<file path="src/rtl/prec_mac_pkg.sv">
// Shared types and helpers for the precision-scalable MAC pipeline.
// Lanes are built from four equal accumulator segments; the helpers below say
// how those segments are grouped for each precision mode.
package prec_mac_pkg;

    typedef enum logic [1:0] {
        PREC_FULL = 2'b00,
        PREC_HALF = 2'b01,
        PREC_QTR  = 2'b10,
        PREC_RSVD = 2'b11
    } prec_e;

    typedef enum logic [1:0] {
        IDLE,
        ACCUM,
        FLUSH,
        DONE
    } state_e;

    localparam int unsigned NUM_SEG = 4;

    // Width of one result lane for a given mode and accumulator width.
    function automatic int unsigned lane_width(prec_e prec, int unsigned acc_w);
        int unsigned w;
        unique case (prec)
            PREC_FULL: w = acc_w;
            PREC_HALF: w = acc_w / 2;
            PREC_QTR:  w = acc_w / 4;
            default:   w = 0;
        endcase
        return w;
    endfunction

    // Bit k set: segment k takes the carry out of segment k-1.
    function automatic logic [NUM_SEG-1:0] carry_in_mask(prec_e prec);
        logic [NUM_SEG-1:0] m;
        unique case (prec)
            PREC_FULL: m = 4'b1110;
            PREC_HALF: m = 4'b1010;
            default:   m = 4'b0000;
        endcase
        return m;
    endfunction

    // Bit k set: segment k holds the sign bit of its lane.
    function automatic logic [NUM_SEG-1:0] lane_end_mask(prec_e prec);
        logic [NUM_SEG-1:0] m;
        unique case (prec)
            PREC_FULL: m = 4'b1000;
            PREC_HALF: m = 4'b1010;
            default:   m = 4'b1111;
        endcase
        return m;
    endfunction

endpackage

</file>
<file path="src/rtl/prec_scalable_mac_pipe_if.sv">
// Control, operand-stream and result-stream signals of the MAC engine.
// master = upstream/consumer side, slave = the engine.
interface prec_scalable_mac_pipe_if #(
    parameter int unsigned ACT_W = 8,
    parameter int unsigned WGT_W = 8,
    parameter int unsigned ACC_W = 56,
    parameter int unsigned LEN_W = 16
);
    logic             start;
    logic [1:0]       cfg_prec;
    logic [LEN_W-1:0] cfg_len;
    logic             busy;
    logic             cfg_err;

    logic             in_valid;
    logic             in_ready;
    logic [ACT_W-1:0] in_act;
    logic [WGT_W-1:0] in_wgt;

    logic             out_valid;
    logic             out_ready;
    logic [ACC_W-1:0] out_acc;
    logic [1:0]       out_prec;

    modport master (
        output start, cfg_prec, cfg_len, in_valid, in_act, in_wgt, out_ready,
        input  busy, cfg_err, in_ready, out_valid, out_acc, out_prec
    );

    modport slave (
        input  start, cfg_prec, cfg_len, in_valid, in_act, in_wgt, out_ready,
        output busy, cfg_err, in_ready, out_valid, out_acc, out_prec
    );

endinterface

</file>
<file path="src/rtl/mac_slice_mult.sv">
// Combinational precision-scalable multiplier. Produces the product(s) of a
// signed activation with one, two or four signed weight slices, each already
// sign-extended and placed at its lane position inside an ACC_W-wide vector.
module mac_slice_mult
    import prec_mac_pkg::*;
#(
    parameter int unsigned ACT_W = 8,
    parameter int unsigned WGT_W = 8,
    parameter int unsigned ACC_W = 56
) (
    input  logic [ACT_W-1:0] act_i,
    input  logic [WGT_W-1:0] wgt_i,
    input  prec_e            prec_i,
    output logic [ACC_W-1:0] prod_o
);

    localparam int unsigned S       = WGT_W / 4;
    localparam int unsigned LANE_W  = ACC_W / 4;
    localparam int unsigned HLANE_W = 2 * LANE_W;
    localparam int unsigned FULL_W  = ACT_W + WGT_W;
    localparam int unsigned HALF_W  = ACT_W + 2 * S;
    localparam int unsigned QTR_W   = ACT_W + S;

    logic signed [FULL_W-1:0] p_full;
    logic signed [HALF_W-1:0] p_half [2];
    logic signed [QTR_W-1:0]  p_qtr  [4];

    // Form all candidate products, then place the ones for the active mode.
    always_comb begin
        p_full = FULL_W'($signed(act_i)) * FULL_W'($signed(wgt_i));
        for (int k = 0; k < 2; k++) begin
            p_half[k] = HALF_W'($signed(act_i)) * HALF_W'($signed(wgt_i[k*2*S +: 2*S]));
        end
        for (int k = 0; k < 4; k++) begin
            p_qtr[k] = QTR_W'($signed(act_i)) * QTR_W'($signed(wgt_i[k*S +: S]));
        end

        prod_o = '0;
        unique case (prec_i)
            PREC_FULL: prod_o = ACC_W'(p_full);
            PREC_HALF: begin
                for (int k = 0; k < 2; k++) begin
                    prod_o[k*HLANE_W +: HLANE_W] = HLANE_W'(p_half[k]);
                end
            end
            PREC_QTR: begin
                for (int k = 0; k < 4; k++) begin
                    prod_o[k*LANE_W +: LANE_W] = LANE_W'(p_qtr[k]);
                end
            end
            default: prod_o = '0;
        endcase
    end

endmodule

</file>
<file path="src/rtl/prec_scalable_mac_pipe.sv">
// Pipelined precision-scalable dot-product engine.
// Stage 1 registers the products of an accepted beat, stage 2 adds them into a
// four-segment accumulator whose carry chain is cut at lane boundaries.
// Build option MAC_SAT_EN: lanes saturate to their signed limits instead of
// wrapping.
module prec_scalable_mac_pipe
    import prec_mac_pkg::*;
#(
    parameter int unsigned ACT_W = 8,
    parameter int unsigned WGT_W = 8,
    parameter int unsigned ACC_W = 56,
    parameter int unsigned LEN_W = 16
) (
    input logic                     clk,
    input logic                     rstn,
    prec_scalable_mac_pipe_if.slave bus
);

    localparam int unsigned LANE_W = ACC_W / 4;

    state_e                 state_q, state_d;
    prec_e                  prec_q, prec_d;
    logic [LEN_W-1:0]       len_q, len_d;
    logic [LEN_W-1:0]       cnt_q, cnt_d;
    logic                   busy_q, busy_d;
    logic                   in_ready_q, in_ready_d;
    logic                   out_valid_q, out_valid_d;
    logic                   cfg_err_q, cfg_err_d;
    logic                   fire;
    logic                   acc_clr;

    logic [ACC_W-1:0]       mult_prod;
    logic [ACC_W-1:0]       prod_q, prod_d;
    logic                   prod_vld_q, prod_vld_d;
    logic [ACC_W-1:0]       acc_q, acc_d;

    logic [3:0][LANE_W-1:0] acc_seg, prod_seg, sum_seg, acc_sum;
    logic [3:0]             cin_mask;
    logic                   carry, cin;

    mac_slice_mult #(
        .ACT_W (ACT_W),
        .WGT_W (WGT_W),
        .ACC_W (ACC_W)
    ) u_mult (
        .act_i  (bus.in_act),
        .wgt_i  (bus.in_wgt),
        .prec_i (prec_q),
        .prod_o (mult_prod)
    );

    assign fire = bus.in_valid && in_ready_q;

    // Job sequencing: next state, beat counting and registered status outputs.
    always_comb begin
        state_d     = state_q;
        prec_d      = prec_q;
        len_d       = len_q;
        cnt_d       = cnt_q;
        out_valid_d = out_valid_q;
        cfg_err_d   = 1'b0;
        acc_clr     = 1'b0;

        unique case (state_q)
            IDLE: begin
                if (bus.start) begin
                    if (prec_e'(bus.cfg_prec) == PREC_RSVD) begin
                        cfg_err_d = 1'b1;
                    end else begin
                        prec_d  = prec_e'(bus.cfg_prec);
                        len_d   = bus.cfg_len;
                        cnt_d   = '0;
                        acc_clr = 1'b1;
                        if (bus.cfg_len == '0) begin
                            state_d     = DONE;
                            out_valid_d = 1'b1;
                        end else begin
                            state_d = ACCUM;
                        end
                    end
                end
            end
            ACCUM: begin
                if (fire) begin
                    cnt_d = cnt_q + LEN_W'(1);
                    if (cnt_d == len_q) begin
                        state_d = FLUSH;
                    end
                end
            end
            FLUSH: begin
                // Last beat retires from stage 2 on this edge.
                state_d     = DONE;
                out_valid_d = 1'b1;
            end
            DONE: begin
                if (bus.out_ready) begin
                    state_d     = IDLE;
                    out_valid_d = 1'b0;
                end
            end
            default: state_d = IDLE;
        endcase

        in_ready_d = (state_d == ACCUM) && (cnt_d < len_d);
        busy_d     = (state_d != IDLE);
    end

    // Stage 1 capture and stage 2 segmented add with per-mode carry cuts.
    always_comb begin
        prod_d     = fire ? mult_prod : prod_q;
        prod_vld_d = fire;

        acc_seg  = acc_q;
        prod_seg = prod_q;
        cin_mask = carry_in_mask(prec_q);
        sum_seg  = '0;
        carry    = 1'b0;
        cin      = 1'b0;
        for (int k = 0; k < 4; k++) begin
            cin = cin_mask[k] & carry;
            {carry, sum_seg[k]} = {1'b0, acc_seg[k]} + {1'b0, prod_seg[k]}
                                + {{LANE_W{1'b0}}, cin};
        end
    end

`ifdef MAC_SAT_EN
    logic [3:0] end_mask;
    logic       lane_ovf, lane_neg;

    // Clamp each lane whose add overflowed; walk from the top so every segment
    // sees the overflow verdict of the lane it belongs to.
    always_comb begin
        end_mask = lane_end_mask(prec_q);
        lane_ovf = 1'b0;
        lane_neg = 1'b0;
        acc_sum  = '0;
        for (int j = 3; j >= 0; j--) begin
            if (end_mask[j]) begin
                lane_neg = acc_seg[j][LANE_W-1];
                lane_ovf = (acc_seg[j][LANE_W-1] == prod_seg[j][LANE_W-1])
                        && (sum_seg[j][LANE_W-1] != acc_seg[j][LANE_W-1]);
            end
            if (!lane_ovf) begin
                acc_sum[j] = sum_seg[j];
            end else if (end_mask[j]) begin
                acc_sum[j] = lane_neg ? {1'b1, {(LANE_W-1){1'b0}}}
                                      : {1'b0, {(LANE_W-1){1'b1}}};
            end else begin
                acc_sum[j] = lane_neg ? '0 : '1;
            end
        end
    end
`else
    assign acc_sum = sum_seg;
`endif

    // Accumulator update: clear on job start, add when stage 1 holds a beat.
    always_comb begin
        if (acc_clr) begin
            acc_d = '0;
        end else if (prod_vld_q) begin
            acc_d = acc_sum;
        end else begin
            acc_d = acc_q;
        end
    end

    // Control and status registers.
    always_ff @(posedge clk or negedge rstn) begin
        if (!rstn) begin
            state_q     <= IDLE;
            prec_q      <= PREC_FULL;
            len_q       <= '0;
            cnt_q       <= '0;
            busy_q      <= 1'b0;
            in_ready_q  <= 1'b0;
            out_valid_q <= 1'b0;
            cfg_err_q   <= 1'b0;
        end else begin
            state_q     <= state_d;
            prec_q      <= prec_d;
            len_q       <= len_d;
            cnt_q       <= cnt_d;
            busy_q      <= busy_d;
            in_ready_q  <= in_ready_d;
            out_valid_q <= out_valid_d;
            cfg_err_q   <= cfg_err_d;
        end
    end

    // Datapath registers: product pipeline and accumulator.
    always_ff @(posedge clk or negedge rstn) begin
        if (!rstn) begin
            prod_q     <= '0;
            prod_vld_q <= 1'b0;
            acc_q      <= '0;
        end else begin
            prod_q     <= prod_d;
            prod_vld_q <= prod_vld_d;
            acc_q      <= acc_d;
        end
    end

    assign bus.busy      = busy_q;
    assign bus.cfg_err   = cfg_err_q;
    assign bus.in_ready  = in_ready_q;
    assign bus.out_valid = out_valid_q;
    assign bus.out_acc   = acc_q;
    assign bus.out_prec  = prec_q;

endmodule

</file>
<file path="src/flat_wrapper.sv">
// flat-port wrapper written by rule: the top's interface ports become plain ports
module prec_scalable_mac_pipe_flat import prec_mac_pkg::*;
#(
    parameter int unsigned ACT_W = 8,
    parameter int unsigned WGT_W = 8,
    parameter int unsigned ACC_W = 56,
    parameter int unsigned LEN_W = 16
)
  (clk, rstn, bus_start, bus_cfg_prec, bus_cfg_len, bus_in_valid, bus_in_act, bus_in_wgt, bus_out_ready, bus_busy, bus_cfg_err, bus_in_ready, bus_out_valid, bus_out_acc, bus_out_prec);
  prec_scalable_mac_pipe_if #(.ACT_W(ACT_W), .WGT_W(WGT_W), .ACC_W(ACC_W), .LEN_W(LEN_W)) bus_i ();
  input logic clk;
  input logic rstn;
  input wire logic [$bits(bus_i.start)-1:0] bus_start;
  input wire logic [$bits(bus_i.cfg_prec)-1:0] bus_cfg_prec;
  input wire logic [$bits(bus_i.cfg_len)-1:0] bus_cfg_len;
  input wire logic [$bits(bus_i.in_valid)-1:0] bus_in_valid;
  input wire logic [$bits(bus_i.in_act)-1:0] bus_in_act;
  input wire logic [$bits(bus_i.in_wgt)-1:0] bus_in_wgt;
  input wire logic [$bits(bus_i.out_ready)-1:0] bus_out_ready;
  output wire logic [$bits(bus_i.busy)-1:0] bus_busy;
  output wire logic [$bits(bus_i.cfg_err)-1:0] bus_cfg_err;
  output wire logic [$bits(bus_i.in_ready)-1:0] bus_in_ready;
  output wire logic [$bits(bus_i.out_valid)-1:0] bus_out_valid;
  output wire logic [$bits(bus_i.out_acc)-1:0] bus_out_acc;
  output wire logic [$bits(bus_i.out_prec)-1:0] bus_out_prec;
  assign bus_i.start = bus_start;
  assign bus_i.cfg_prec = bus_cfg_prec;
  assign bus_i.cfg_len = bus_cfg_len;
  assign bus_i.in_valid = bus_in_valid;
  assign bus_i.in_act = bus_in_act;
  assign bus_i.in_wgt = bus_in_wgt;
  assign bus_i.out_ready = bus_out_ready;
  assign bus_busy = bus_i.busy;
  assign bus_cfg_err = bus_i.cfg_err;
  assign bus_in_ready = bus_i.in_ready;
  assign bus_out_valid = bus_i.out_valid;
  assign bus_out_acc = bus_i.out_acc;
  assign bus_out_prec = bus_i.out_prec;
  prec_scalable_mac_pipe #(.ACT_W(ACT_W), .WGT_W(WGT_W), .ACC_W(ACC_W), .LEN_W(LEN_W)) u_core (.clk(clk), .rstn(rstn), .bus(bus_i));
endmodule
</file>
<file path="config.mk">
export PLATFORM = ihp-sg13g2
export DESIGN_NAME = prec_scalable_mac_pipe_flat
export DESIGN_NICKNAME = d
export VERILOG_FILES = /design/src/rtl/prec_mac_pkg.sv /design/src/rtl/prec_scalable_mac_pipe_if.sv /design/src/rtl/mac_slice_mult.sv /design/src/rtl/prec_scalable_mac_pipe.sv /design/src/flat_wrapper.sv
export SDC_FILE = /design/constraint.sdc
export NUM_CORES = 1
export LEC_CHECK = 0
export BUFFER_PORTS_ARGS = -buffer_cell sg13g2_buf_4
export CAP_MARGIN = 5
export CORE_UTILIZATION = 67
export CTS_BUF_LIST = sg13g2_buf_2
export DETAILED_ROUTE_END_ITERATION = 10
export PLACE_DENSITY_LB_ADDON = 0.15
export SYNTH_ARGS = -nofsm -noshare
export SYNTH_HDL_FRONTEND = slang
export SYNTH_SLANG_ARGS = --single-unit
</file>
<file path="constraint.sdc">
create_clock -name clk -period 9.9 [get_ports clk]
set_clock_uncertainty 0.2 [all_clocks]
set_input_delay 1.98 -clock clk [delete_from_list [all_inputs] [get_ports clk]]
set_output_delay 1.98 -clock clk [all_outputs]
set_load 0.02 [all_outputs]
</file>
<file path="ihp-sg13g2_excerpts/config.mk">
# Excerpt of ihp-sg13g2/config.mk
# A value set with ?= is a default, which the design's own settings replace.
export DONT_USE_CELLS += \
sg13g2_lgcp_1 \
sg13g2_sighold \
sg13g2_slgcp_1 \
sg13g2_dfrbp_2
export IO_PLACER_V ?= Metal2
export IO_PLACER_H ?= Metal3
export CORE_MARGIN ?= 17.5
export PLACE_DENSITY ?= 0.65
export MIN_ROUTING_LAYER    ?= Metal2
export MAX_ROUTING_LAYER    ?= Metal5
</file>
<file path="ihp-sg13g2_excerpts/tech.lef">
# Excerpt of ihp-sg13g2/lef/sg13g2_tech.lef
LAYER Metal1
  TYPE ROUTING ;
  DIRECTION HORIZONTAL ;
  PITCH 0.42 ;
  WIDTH 0.16 ;
END Metal1
LAYER Metal2
  TYPE ROUTING ;
  DIRECTION VERTICAL ;
  PITCH 0.48 ;
  WIDTH 0.20 ;
END Metal2
LAYER Metal3
  TYPE ROUTING ;
  DIRECTION HORIZONTAL ;
  PITCH 0.42 ;
  WIDTH 0.20 ;
END Metal3
LAYER Metal4
  TYPE ROUTING ;
  DIRECTION VERTICAL ;
  PITCH 0.48 ;
  WIDTH 0.20 ;
END Metal4
LAYER Metal5
  TYPE ROUTING ;
  DIRECTION HORIZONTAL ;
  PITCH 0.42 ;
  WIDTH 0.20 ;
END Metal5
# Excerpt of ihp-sg13g2/lef/sg13g2_stdcell.lef
SITE CoreSite
  CLASS CORE ;
  SIZE 0.48 BY 3.78 ;
END CoreSite
</file>
<file path="ihp-sg13g2_excerpts/setRC.tcl">
# Excerpt of ihp-sg13g2/setRC.tcl
# kohm/um and pF/um, for estimates until the routed wires are extracted.
set_layer_rc -layer Metal2 -resistance 2.53519E-03 -capacitance 1.69121E-04
set_layer_rc -layer Metal3 -resistance 1.54329E-03 -capacitance 1.82832E-04
set_layer_rc -layer Metal4 -resistance 6.31424E-04 -capacitance 1.66454E-04
set_layer_rc -layer Metal5 -resistance 6.84051E-04 -capacitance 8.57431E-05
set_wire_rc -signal -resistance 2.07259E-03 -capacitance 1.73072E-04
set_wire_rc -clock -resistance 2.48603E-03 -capacitance 1.44812E-04
</file>
<file path="ihp-sg13g2_excerpts/cells.lib">
/* Parts of the Liberty data used for synthesis and timing (excerpt, values as in the source). It
   holds, for a selection of cell families, the type with the most total area after synthesis. Some
   cells of the worst setup path after layout are included. Some of that path's arcs have their
   delay table, in full. Further tables are examples, with their first few index points only.
   Everything else is left out. */
/* ihp-sg13g2/lib/sg13g2_stdcell_typ_1p20V_25C.lib */
library (sg13g2_stdcell_typ_1p20V_25C) {
  delay_model : table_lookup;
  capacitive_load_unit (1,pf);
  leakage_power_unit : "1pW";
  time_unit : "1ns";
  voltage_unit : "1V";
  input_threshold_pct_fall : 50;
  input_threshold_pct_rise : 50;
  nom_temperature : 25;
  nom_voltage : 1.2;
  output_threshold_pct_fall : 50;
  output_threshold_pct_rise : 50;
  slew_lower_threshold_pct_fall : 20;
  slew_lower_threshold_pct_rise : 20;
  slew_upper_threshold_pct_fall : 80;
  slew_upper_threshold_pct_rise : 80;
  operating_conditions (sg13g2_stdcell_typ_1p20V_25C) {
    process : 1;
    temperature : 25;
    voltage : 1.2;
  }
  lu_table_template (TIMING_DELAY_7x7ds1) {
    variable_1 : input_net_transition;
    variable_2 : total_output_net_capacitance;
  }
  power_lut_template (passive_POWER_7x1ds1) {
    variable_1 : input_transition_time;
  }
  cell (sg13g2_buf_1) {
    area : 7.2576;
    pin (X) {
      direction : "output";
      function : "A";
      max_capacitance : 0.3;
      timing () {
        related_pin : "A";
        timing_sense : positive_unate;
        timing_type : combinational;
        cell_rise (TIMING_DELAY_7x7ds1) {
          index_1 ("0.0186, 0.0966, 0.174, 0.3294, 0.6408, 1.263, 2.5074");
          index_2 ("0.001, 0.0234, 0.039, 0.0648, 0.108, 0.18, 0.3");
          values ( \
            "0.0497009, 0.115315, 0.158891, 0.230819, 0.350969, 0.551218, 0.884669", \
            "0.0829743, 0.149228, 0.192875, 0.26469, 0.385024, 0.585176, 0.91895", \
            "0.103788, 0.170779, 0.214343, 0.286279, 0.406452, 0.606907, 0.940268", \
            "0.132908, 0.202704, 0.246186, 0.317797, 0.437829, 0.63809, 0.971759", \
            "0.172056, 0.249008, 0.292117, 0.363637, 0.483223, 0.683356, 1.01661", \
            "0.224761, 0.315172, 0.358203, 0.429152, 0.5489, 0.747993, 1.08054", \
            "0.295565, 0.406667, 0.45348, 0.525325, 0.64542, 0.845755, 1.1786" \
          );
        }
      }
    }
    pin (A) {
      direction : "input";
      capacitance : 0.00226339;
    }
  }
  cell (sg13g2_dfrbpq_1) {
    area : 48.9888;
    cell_leakage_power : 510.516;
    pin (Q) {
      direction : "output";
      function : "IQ";
      max_capacitance : 0.3;
    }
    pin (CLK) {
      direction : "input";
      capacitance : 0.00276968;
      internal_power () {
        rise_power (passive_POWER_7x1ds1) {
          index_1 ("0.0186, 0.0966, 0.174");
          values ( \
            "0.0110468, 0.0106605, 0.0106869" \
          );
        }
      }
    }
    pin (D) {
      direction : "input";
      capacitance : 0.00141962;
    }
    pin (RESET_B) {
      direction : "input";
      capacitance : 0.00508666;
    }
    ff (IQ,IQN) {
      clear : "RESET_B'";
      clocked_on : "CLK";
      next_state : "D";
    }
  }
  cell (sg13g2_nand2_1) {
    area : 7.2576;
    pin (Y) {
      direction : "output";
      function : "!(A*B)";
      max_capacitance : 0.3;
      timing () {
        related_pin : "B";
        timing_sense : negative_unate;
        timing_type : combinational;
        cell_fall (TIMING_DELAY_7x7ds1) {
          index_1 ("0.0186, 0.0966, 0.174, 0.3294, 0.6408, 1.263, 2.5074");
          index_2 ("0.001, 0.0234, 0.039, 0.0648, 0.108, 0.18, 0.3");
          values ( \
            "0.0350609, 0.128175, 0.191859, 0.297118, 0.473446, 0.766725, 1.25585", \
            "0.0596944, 0.16506, 0.229528, 0.335047, 0.5114, 0.805367, 1.2942", \
            "0.0739712, 0.196359, 0.264002, 0.370969, 0.547623, 0.84148, 1.33094", \
            "0.0923331, 0.247586, 0.323694, 0.43819, 0.618674, 0.913244, 1.40263", \
            "0.116725, 0.327295, 0.421046, 0.55329, 0.750662, 1.05624, 1.54838", \
            "0.151386, 0.445147, 0.56843, 0.735453, 0.970356, 1.31214, 1.83084", \
            "0.202186, 0.606791, 0.781096, 1.00635, 1.30755, 1.72415, 2.31785" \
          );
        }
      }
    }
    pin (A) {
      direction : "input";
      capacitance : 0.00288593;
    }
    pin (B) {
      direction : "input";
      capacitance : 0.00297812;
    }
  }
  cell (sg13g2_o21ai_1) {
    area : 9.072;
    cell_leakage_power : 126.64;
    pin (Y) {
      direction : "output";
      function : "!((A1+A2)*B1)";
      max_capacitance : 0.3;
    }
    pin (A1) {
      direction : "input";
      capacitance : 0.00337155;
    }
    pin (A2) {
      direction : "input";
      capacitance : 0.0033406;
    }
    pin (B1) {
      direction : "input";
      capacitance : 0.00320963;
    }
  }
  cell (sg13g2_or2_1) {
    area : 9.072;
    pin (X) {
      direction : "output";
      function : "(A+B)";
      max_capacitance : 0.3;
      timing () {
        related_pin : "B";
        timing_sense : positive_unate;
        timing_type : combinational;
        cell_fall (TIMING_DELAY_7x7ds1) {
          index_1 ("0.0186, 0.0966, 0.174, 0.3294, 0.6408, 1.263, 2.5074");
          index_2 ("0.001, 0.0234, 0.039, 0.0648, 0.108, 0.18, 0.3");
          values ( \
            "0.0860163, 0.150795, 0.186651, 0.244755, 0.340859, 0.500857, 0.767174", \
            "0.117977, 0.183621, 0.219802, 0.277703, 0.373874, 0.533891, 0.800031", \
            "0.140645, 0.207804, 0.244218, 0.302437, 0.398807, 0.558768, 0.825166", \
            "0.173712, 0.24389, 0.280525, 0.338969, 0.435678, 0.595908, 0.862273", \
            "0.219241, 0.296161, 0.333912, 0.39195, 0.488291, 0.648049, 0.914875", \
            "0.278542, 0.368128, 0.406942, 0.465618, 0.561354, 0.720658, 0.987016", \
            "0.355177, 0.464747, 0.507278, 0.568846, 0.667107, 0.827075, 1.09223" \
          );
        }
      }
    }
    pin (A) {
      direction : "input";
      capacitance : 0.00246875;
    }
    pin (B) {
      direction : "input";
      capacitance : 0.00229712;
    }
  }
  cell (sg13g2_xnor2_1) {
    area : 14.5152;
    cell_leakage_power : 194.767;
    pin (Y) {
      direction : "output";
      function : "!(A^B)";
      max_capacitance : 0.3;
    }
    pin (A) {
      direction : "input";
      capacitance : 0.00562179;
    }
    pin (B) {
      direction : "input";
      capacitance : 0.00508831;
    }
  }
}
</file>
# Cells and area after synthesis, for the excerpt's cell types

Instances and area:

| library cell                  | number | total area (µm²) |
|---|---|---|
| dfrbpq_1                      | 143    | 7005.4 |
| xnor2_1                       | 203    | 2946.6 |
| o21ai_1                       | 224    | 2032.1 |
| nand2_1                       | 244    | 1770.9 |
| buf_1                         | 242    | 1756.3 |
| or2_1                         | 45     | 408.2 |
| types not in the excerpt (32) | 1311   | 13263.2 |
| total                         | 2412   | 29182.8 |

# Cell delays on the worst setup path of the routed design

With extracted wires. A load is pins plus wire; the timer also models wire resistance, so a delay can differ from the table's value at that load.

Path kind: input-to-reg
Arrival at the input port: 1.9800 ns

Arc by arc:

| library cell | timing arc | edges        | input wire delay (ns) | input transition (ns) | load (pF) | arc delay (ns) |
|---|---|---|---|---|---|---|
| buf_4        | A to X     | rise to rise | 0.0001                | 0.0002                | 0.0178    | 0.0745 |
| buf_1        | A to X     | rise to rise | 0.0004                | 0.0334                | 0.0378    | 0.1611 |
| buf_1        | A to X     | rise to rise | 0.0004                | 0.1593                | 0.0299    | 0.1844 |
| buf_1        | A to X     | rise to rise | 0.0005                | 0.1281                | 0.0361    | 0.1931 |
| buf_1        | A to X     | rise to rise | 0.0008                | 0.1528                | 0.0296    | 0.1816 |
| nand2_1      | B to Y     | rise to fall | 0.0008                | 0.1269                | 0.0140    | 0.1303 |
| xnor2_1      | A to Y     | fall to rise | 0.0001                | 0.1029                | 0.0417    | 0.3260 |
| xor2_1       | A to X     | rise to rise | 0.0009                | 0.3616                | 0.0059    | 0.2048 |
| xnor2_1      | B to Y     | rise to rise | 0.0000                | 0.1078                | 0.0197    | 0.1975 |
| xnor2_1      | A to Y     | rise to rise | 0.0002                | 0.1934                | 0.0172    | 0.2111 |
| o21ai_1      | A1 to Y    | rise to fall | 0.0001                | 0.1786                | 0.0041    | 0.1067 |
| or2_1        | B to X     | fall to fall | 0.0000                | 0.0608                | 0.0080    | 0.1235 |
| nand3_1      | A to Y     | fall to rise | 0.0001                | 0.0440                | 0.0149    | 0.0768 |
| o21ai_1      | B1 to Y    | rise to fall | 0.0002                | 0.0862                | 0.0105    | 0.0957 |
| a221oi_1     | B2 to Y    | fall to rise | 0.0001                | 0.0869                | 0.0116    | 0.2278 |
| o21ai_1      | A1 to Y    | rise to fall | 0.0002                | 0.2063                | 0.0118    | 0.1530 |
| a21o_2       | A1 to X    | fall to fall | 0.0002                | 0.1042                | 0.0250    | 0.1890 |
| nor2_2       | B to Y     | fall to rise | 0.0003                | 0.0628                | 0.0241    | 0.1206 |
| buf_1        | A to X     | rise to rise | 0.0003                | 0.1166                | 0.0368    | 0.1919 |
| a22oi_1      | B1 to Y    | rise to fall | 0.0008                | 0.1558                | 0.0036    | 0.0909 |

Data arrival time: 5.2272 ns
Data required time: 9.9914 ns
Path slack: 4.7643 ns

==> flow_summary.yaml <==
status:
  status: "complete, but fails checks"
  violations: "fanout limit"
worst_setup_path:
  crit_type: "primary input to flip-flop"
  r2r_cells: 15
  cp_max_fo: 8
  cp-start-kind: "primary input"
  critPathRequiredTime_ns: 9.99
  crit_path_end_kind: "flip-flop"
  worstPathArrival_ns: 5.23
clock_tree:
  htreeDepth: 5
  numCtsBuffers: 49
  cts_max_path_buffers: 3
  hold_buffers: 0
  postCtsSetupBuffers: 0
  clkTransAtPathRegs_ns: 0.06
  clockRootBuffer: "buf_2"
  cts_resized: 0
  cts_sinks: 143
  cts_tree: "done"
  clk_latency_ns: 0.43
finish:
  seq_area_um2: 7010
  area_growth_pct: 1.34
  fin_area_um2: 29600
  finalNetCount: 2449
  antenna_cells: 0
  multi_input_area_um2: 18900
  fillers: 2212
  drive_gt1_share_pct: 6.73
logic_synthesis:
  netlist.area_leader.share_pct: 24.0
  synth_most_common_cell: "nand2_1"
  syn_avg_cell_area_um2: 12.1
  synthTopCellsByArea: "dfrbpq_1, xnor2_1, o21ai_1, nand2_1, buf_1"
  yosysWarnings: 1
  synth_flop_cell: "dfrbpq_1"
  ys_seq_elements: 143
  synth_cell_types: 38
  syn-num-nets: 2451
  synth_common_cells: "nand2_1, buf_1, o21ai_1"
  yosys.area.top_type: "dfrbpq_1"
  syn-cell-area_um2: 29200
  seq_area_frac_synth_pct: 24.0
  netlist_instances: 2412
routing:
  ant_nets: 0
  vias_per_cell: 6.77
  vias: 16397
  initialDrtViolationCount: 1345
  drc: 0
  drt_pass1_iterations: 8
  wire_per_inst_um: 25.4
  wirelength_mm: 61.6
sta:
  holdWs_ns: 0.117
  fmax_mhz: 195
  rsz0062_at_grt: "no"
  fin_tns_setup_ns: 0
  drv_fanout: 1
  hold_viol: 0
  slew_violations: 0
  setup_violations: 0
  relSlewSlack_pct: 76.2
  min_period_over_period_pct: 51.9
  fin_crit_ns: 5.14
  worst_slew_pin_slew_ns: 0.597
die:
  tap_cells: 0
  dieArea_um2: 59400
  initial_core_util_pct: 68.6
  die_w_um: 244
  std_cell_rows: 54
  die_h_um: 244
  boundaryPins: 101
  coreArea_um2: 42500
pwr:
  p_seq_share_pct: 39.3
  switching_power_uw: 1420
  vdd_ir_drop_max_mv: 2.30
  power_density_nw_per_um2: 119
  pwr-share-comb_pct: 53.5
  swShare_pct: 40.3
  clkPwrFrac_pct: 7.3
  power_leakage_uw: 0.949
  power.internal_uw: 2100
placement:
  dp_hpwl_mm: 50.1
  post_dp_cell_area_um2: 29100
  io_buffers: 100
  gp_congestion: 0.528
run:
  drv_cap: 0
global_routing:
  grt_pass1_wl_mm: 97.1
  overflow: 0
  grt_usage_pct: 13.4
  grt_antenna_before_repair: 0
  grt_max_degree: 17
  grt_pass1_vias: 15118
hold_path:
  min_path_type: "flip-flop to flip-flop"
  min_path_cells: 2
==> cell families after synthesis <==
| logic type | share of synthesized area [%] |
|---|---|
| AND/OR/NAND/NOR | 28.6 |
| multiplexers | 2.05 |
| AO/OA/AOI/OAI | 19.9 |
| buffers and inverters | 11.3 |
| XOR/XNOR | 14.1 |
| flip-flops | 24.0 |
==> critical path: stages <==
cell      delay (ns)
buf_4           0.07
buf_1           0.16
buf_1           0.18
buf_1           0.19
buf_1           0.18
nand2_1         0.13
xnor2_1         0.33
xor2_1          0.20
xnor2_1         0.20
xnor2_1         0.21
o21ai_1         0.11
or2_1           0.12
nand3_1         0.08
o21ai_1         0.10
a221oi_1        0.23
o21ai_1         0.15
a21o_2          0.19
nor2_2          0.12
buf_1           0.19
a22oi_1         0.09
==> worst paths after layout <==
kind / from / end / slack (ns)
hold / removal: u_core.bus.out_valid$_DFFE_PN0P_ / u_core.bus.out_valid$_DFFE_PN0P_ / 0.12
max in group asynchronous: rstn / u_core.bus.out_prec[1]$_DFFE_PN0P_ / 6.67
hold reg to reg: u_core.bus.out_valid$_DFFE_PN0P_ / u_core.bus.out_valid$_DFFE_PN0P_ / 0.12
setup reg to reg: u_core.prod_q[0]$_DFFE_PN0P_ / u_core.bus.out_acc[51]$_DFFE_PN0P_ / 6.77
setup / recovery: bus_in_act[6] / u_core.prod_q[49]$_DFFE_PN0P_ / 4.76
min in group asynchronous: rstn / u_core.prod_q[50]$_DFFE_PN0P_ / 1.56
==> registers in the layout (all words and copies together) (netlist names) <==
signal and flops:
u_core.len_q 16, u_core.state_q 2, u_core.bus.in_ready 1, u_core.bus.out_prec 2
u_core.prod_vld_q 1, u_core.bus.cfg_err 1, u_core.bus.out_valid 1, u_core.bus.out_acc 56
u_core.prod_q 46, u_core.cnt_q 16, u_core.bus.busy 1
==> power by group through the flow <==
stage	clock (uW)	combinational [uW]	sequential [uW]
floorplan	0	1540	1300
global placement	0	1790	1380
detailed placement	0	1850	1390
CTS	255	1860	1380
global route	282	2060	1410
finish	255	1880	1380
==> layout make-up <==
class | count | share of cell area [%]
Timing Repair Buffer | 256 | 8.74
Multi-Input combinational cell | 1854 | 63.8
Clock inverter | 15 | 0.276
Clock buffer | 49 | 1.50
Sequential cell | 143 | 23.7
Inverter | 106 | 1.98
==> cells in the final DEF (no fill, tap or decap), types with 3 or more instances in the layout <==
cell type | synthesis | final
a21o_1 | 62 | 62
a21oi_1 | 160 | 160
a221oi_1 | 31 | 31
a22oi_1 | 97 | 97
and2_1 | 72 | 72
and3_1 | 24 | 24
and4_1 | 16 | 16
buf_1 | 242 | 156
buf_2 | 29 | 49
buf_4 | 24 | 100
dfrbpq_1 | 143 | 143
inv_1 | 104 | 119
mux2_1 | 33 | 33
nand2_1 | 244 | 244
nand2_2 | 3 | 3
nand2b_1 | 69 | 69
nand3_1 | 72 | 72
nand3b_1 | 21 | 21
nand4_1 | 33 | 33
nor2_1 | 222 | 222
nor2_2 | 3 | 3
nor2b_1 | 37 | 37
nor3_1 | 52 | 52
nor4_1 | 28 | 28
o21ai_1 | 224 | 224
or2_1 | 45 | 45
or3_1 | 9 | 9
or4_1 | 7 | 7
xnor2_1 | 203 | 203
xor2_1 | 81 | 81
==> stage by stage <==
stage                     total power [uW]  util (%)  instances  setup slack [ns]
after floorplan                       2830         -       2412              5.25
after global placement                3170      68.3       2359              4.57
after detailed placement              3240      68.3       2359              4.40
after CTS                             3500      69.6       2423              4.84
after global routing                  3750      69.6       2423              4.53
final                                 3510      69.6       2423              4.76
==> per-layer routing <==
| layer | wire [um] | GRT usage (%) |
|---|---|---|
| Metal3 | 26400 | 20.1 |
| Metal5 | 117 | 0.0471 |
| Metal4 | 4360 | 0.469 |
| Metal2 | 30700 | 34.5 |
Power figures use the tool's default switching activity.
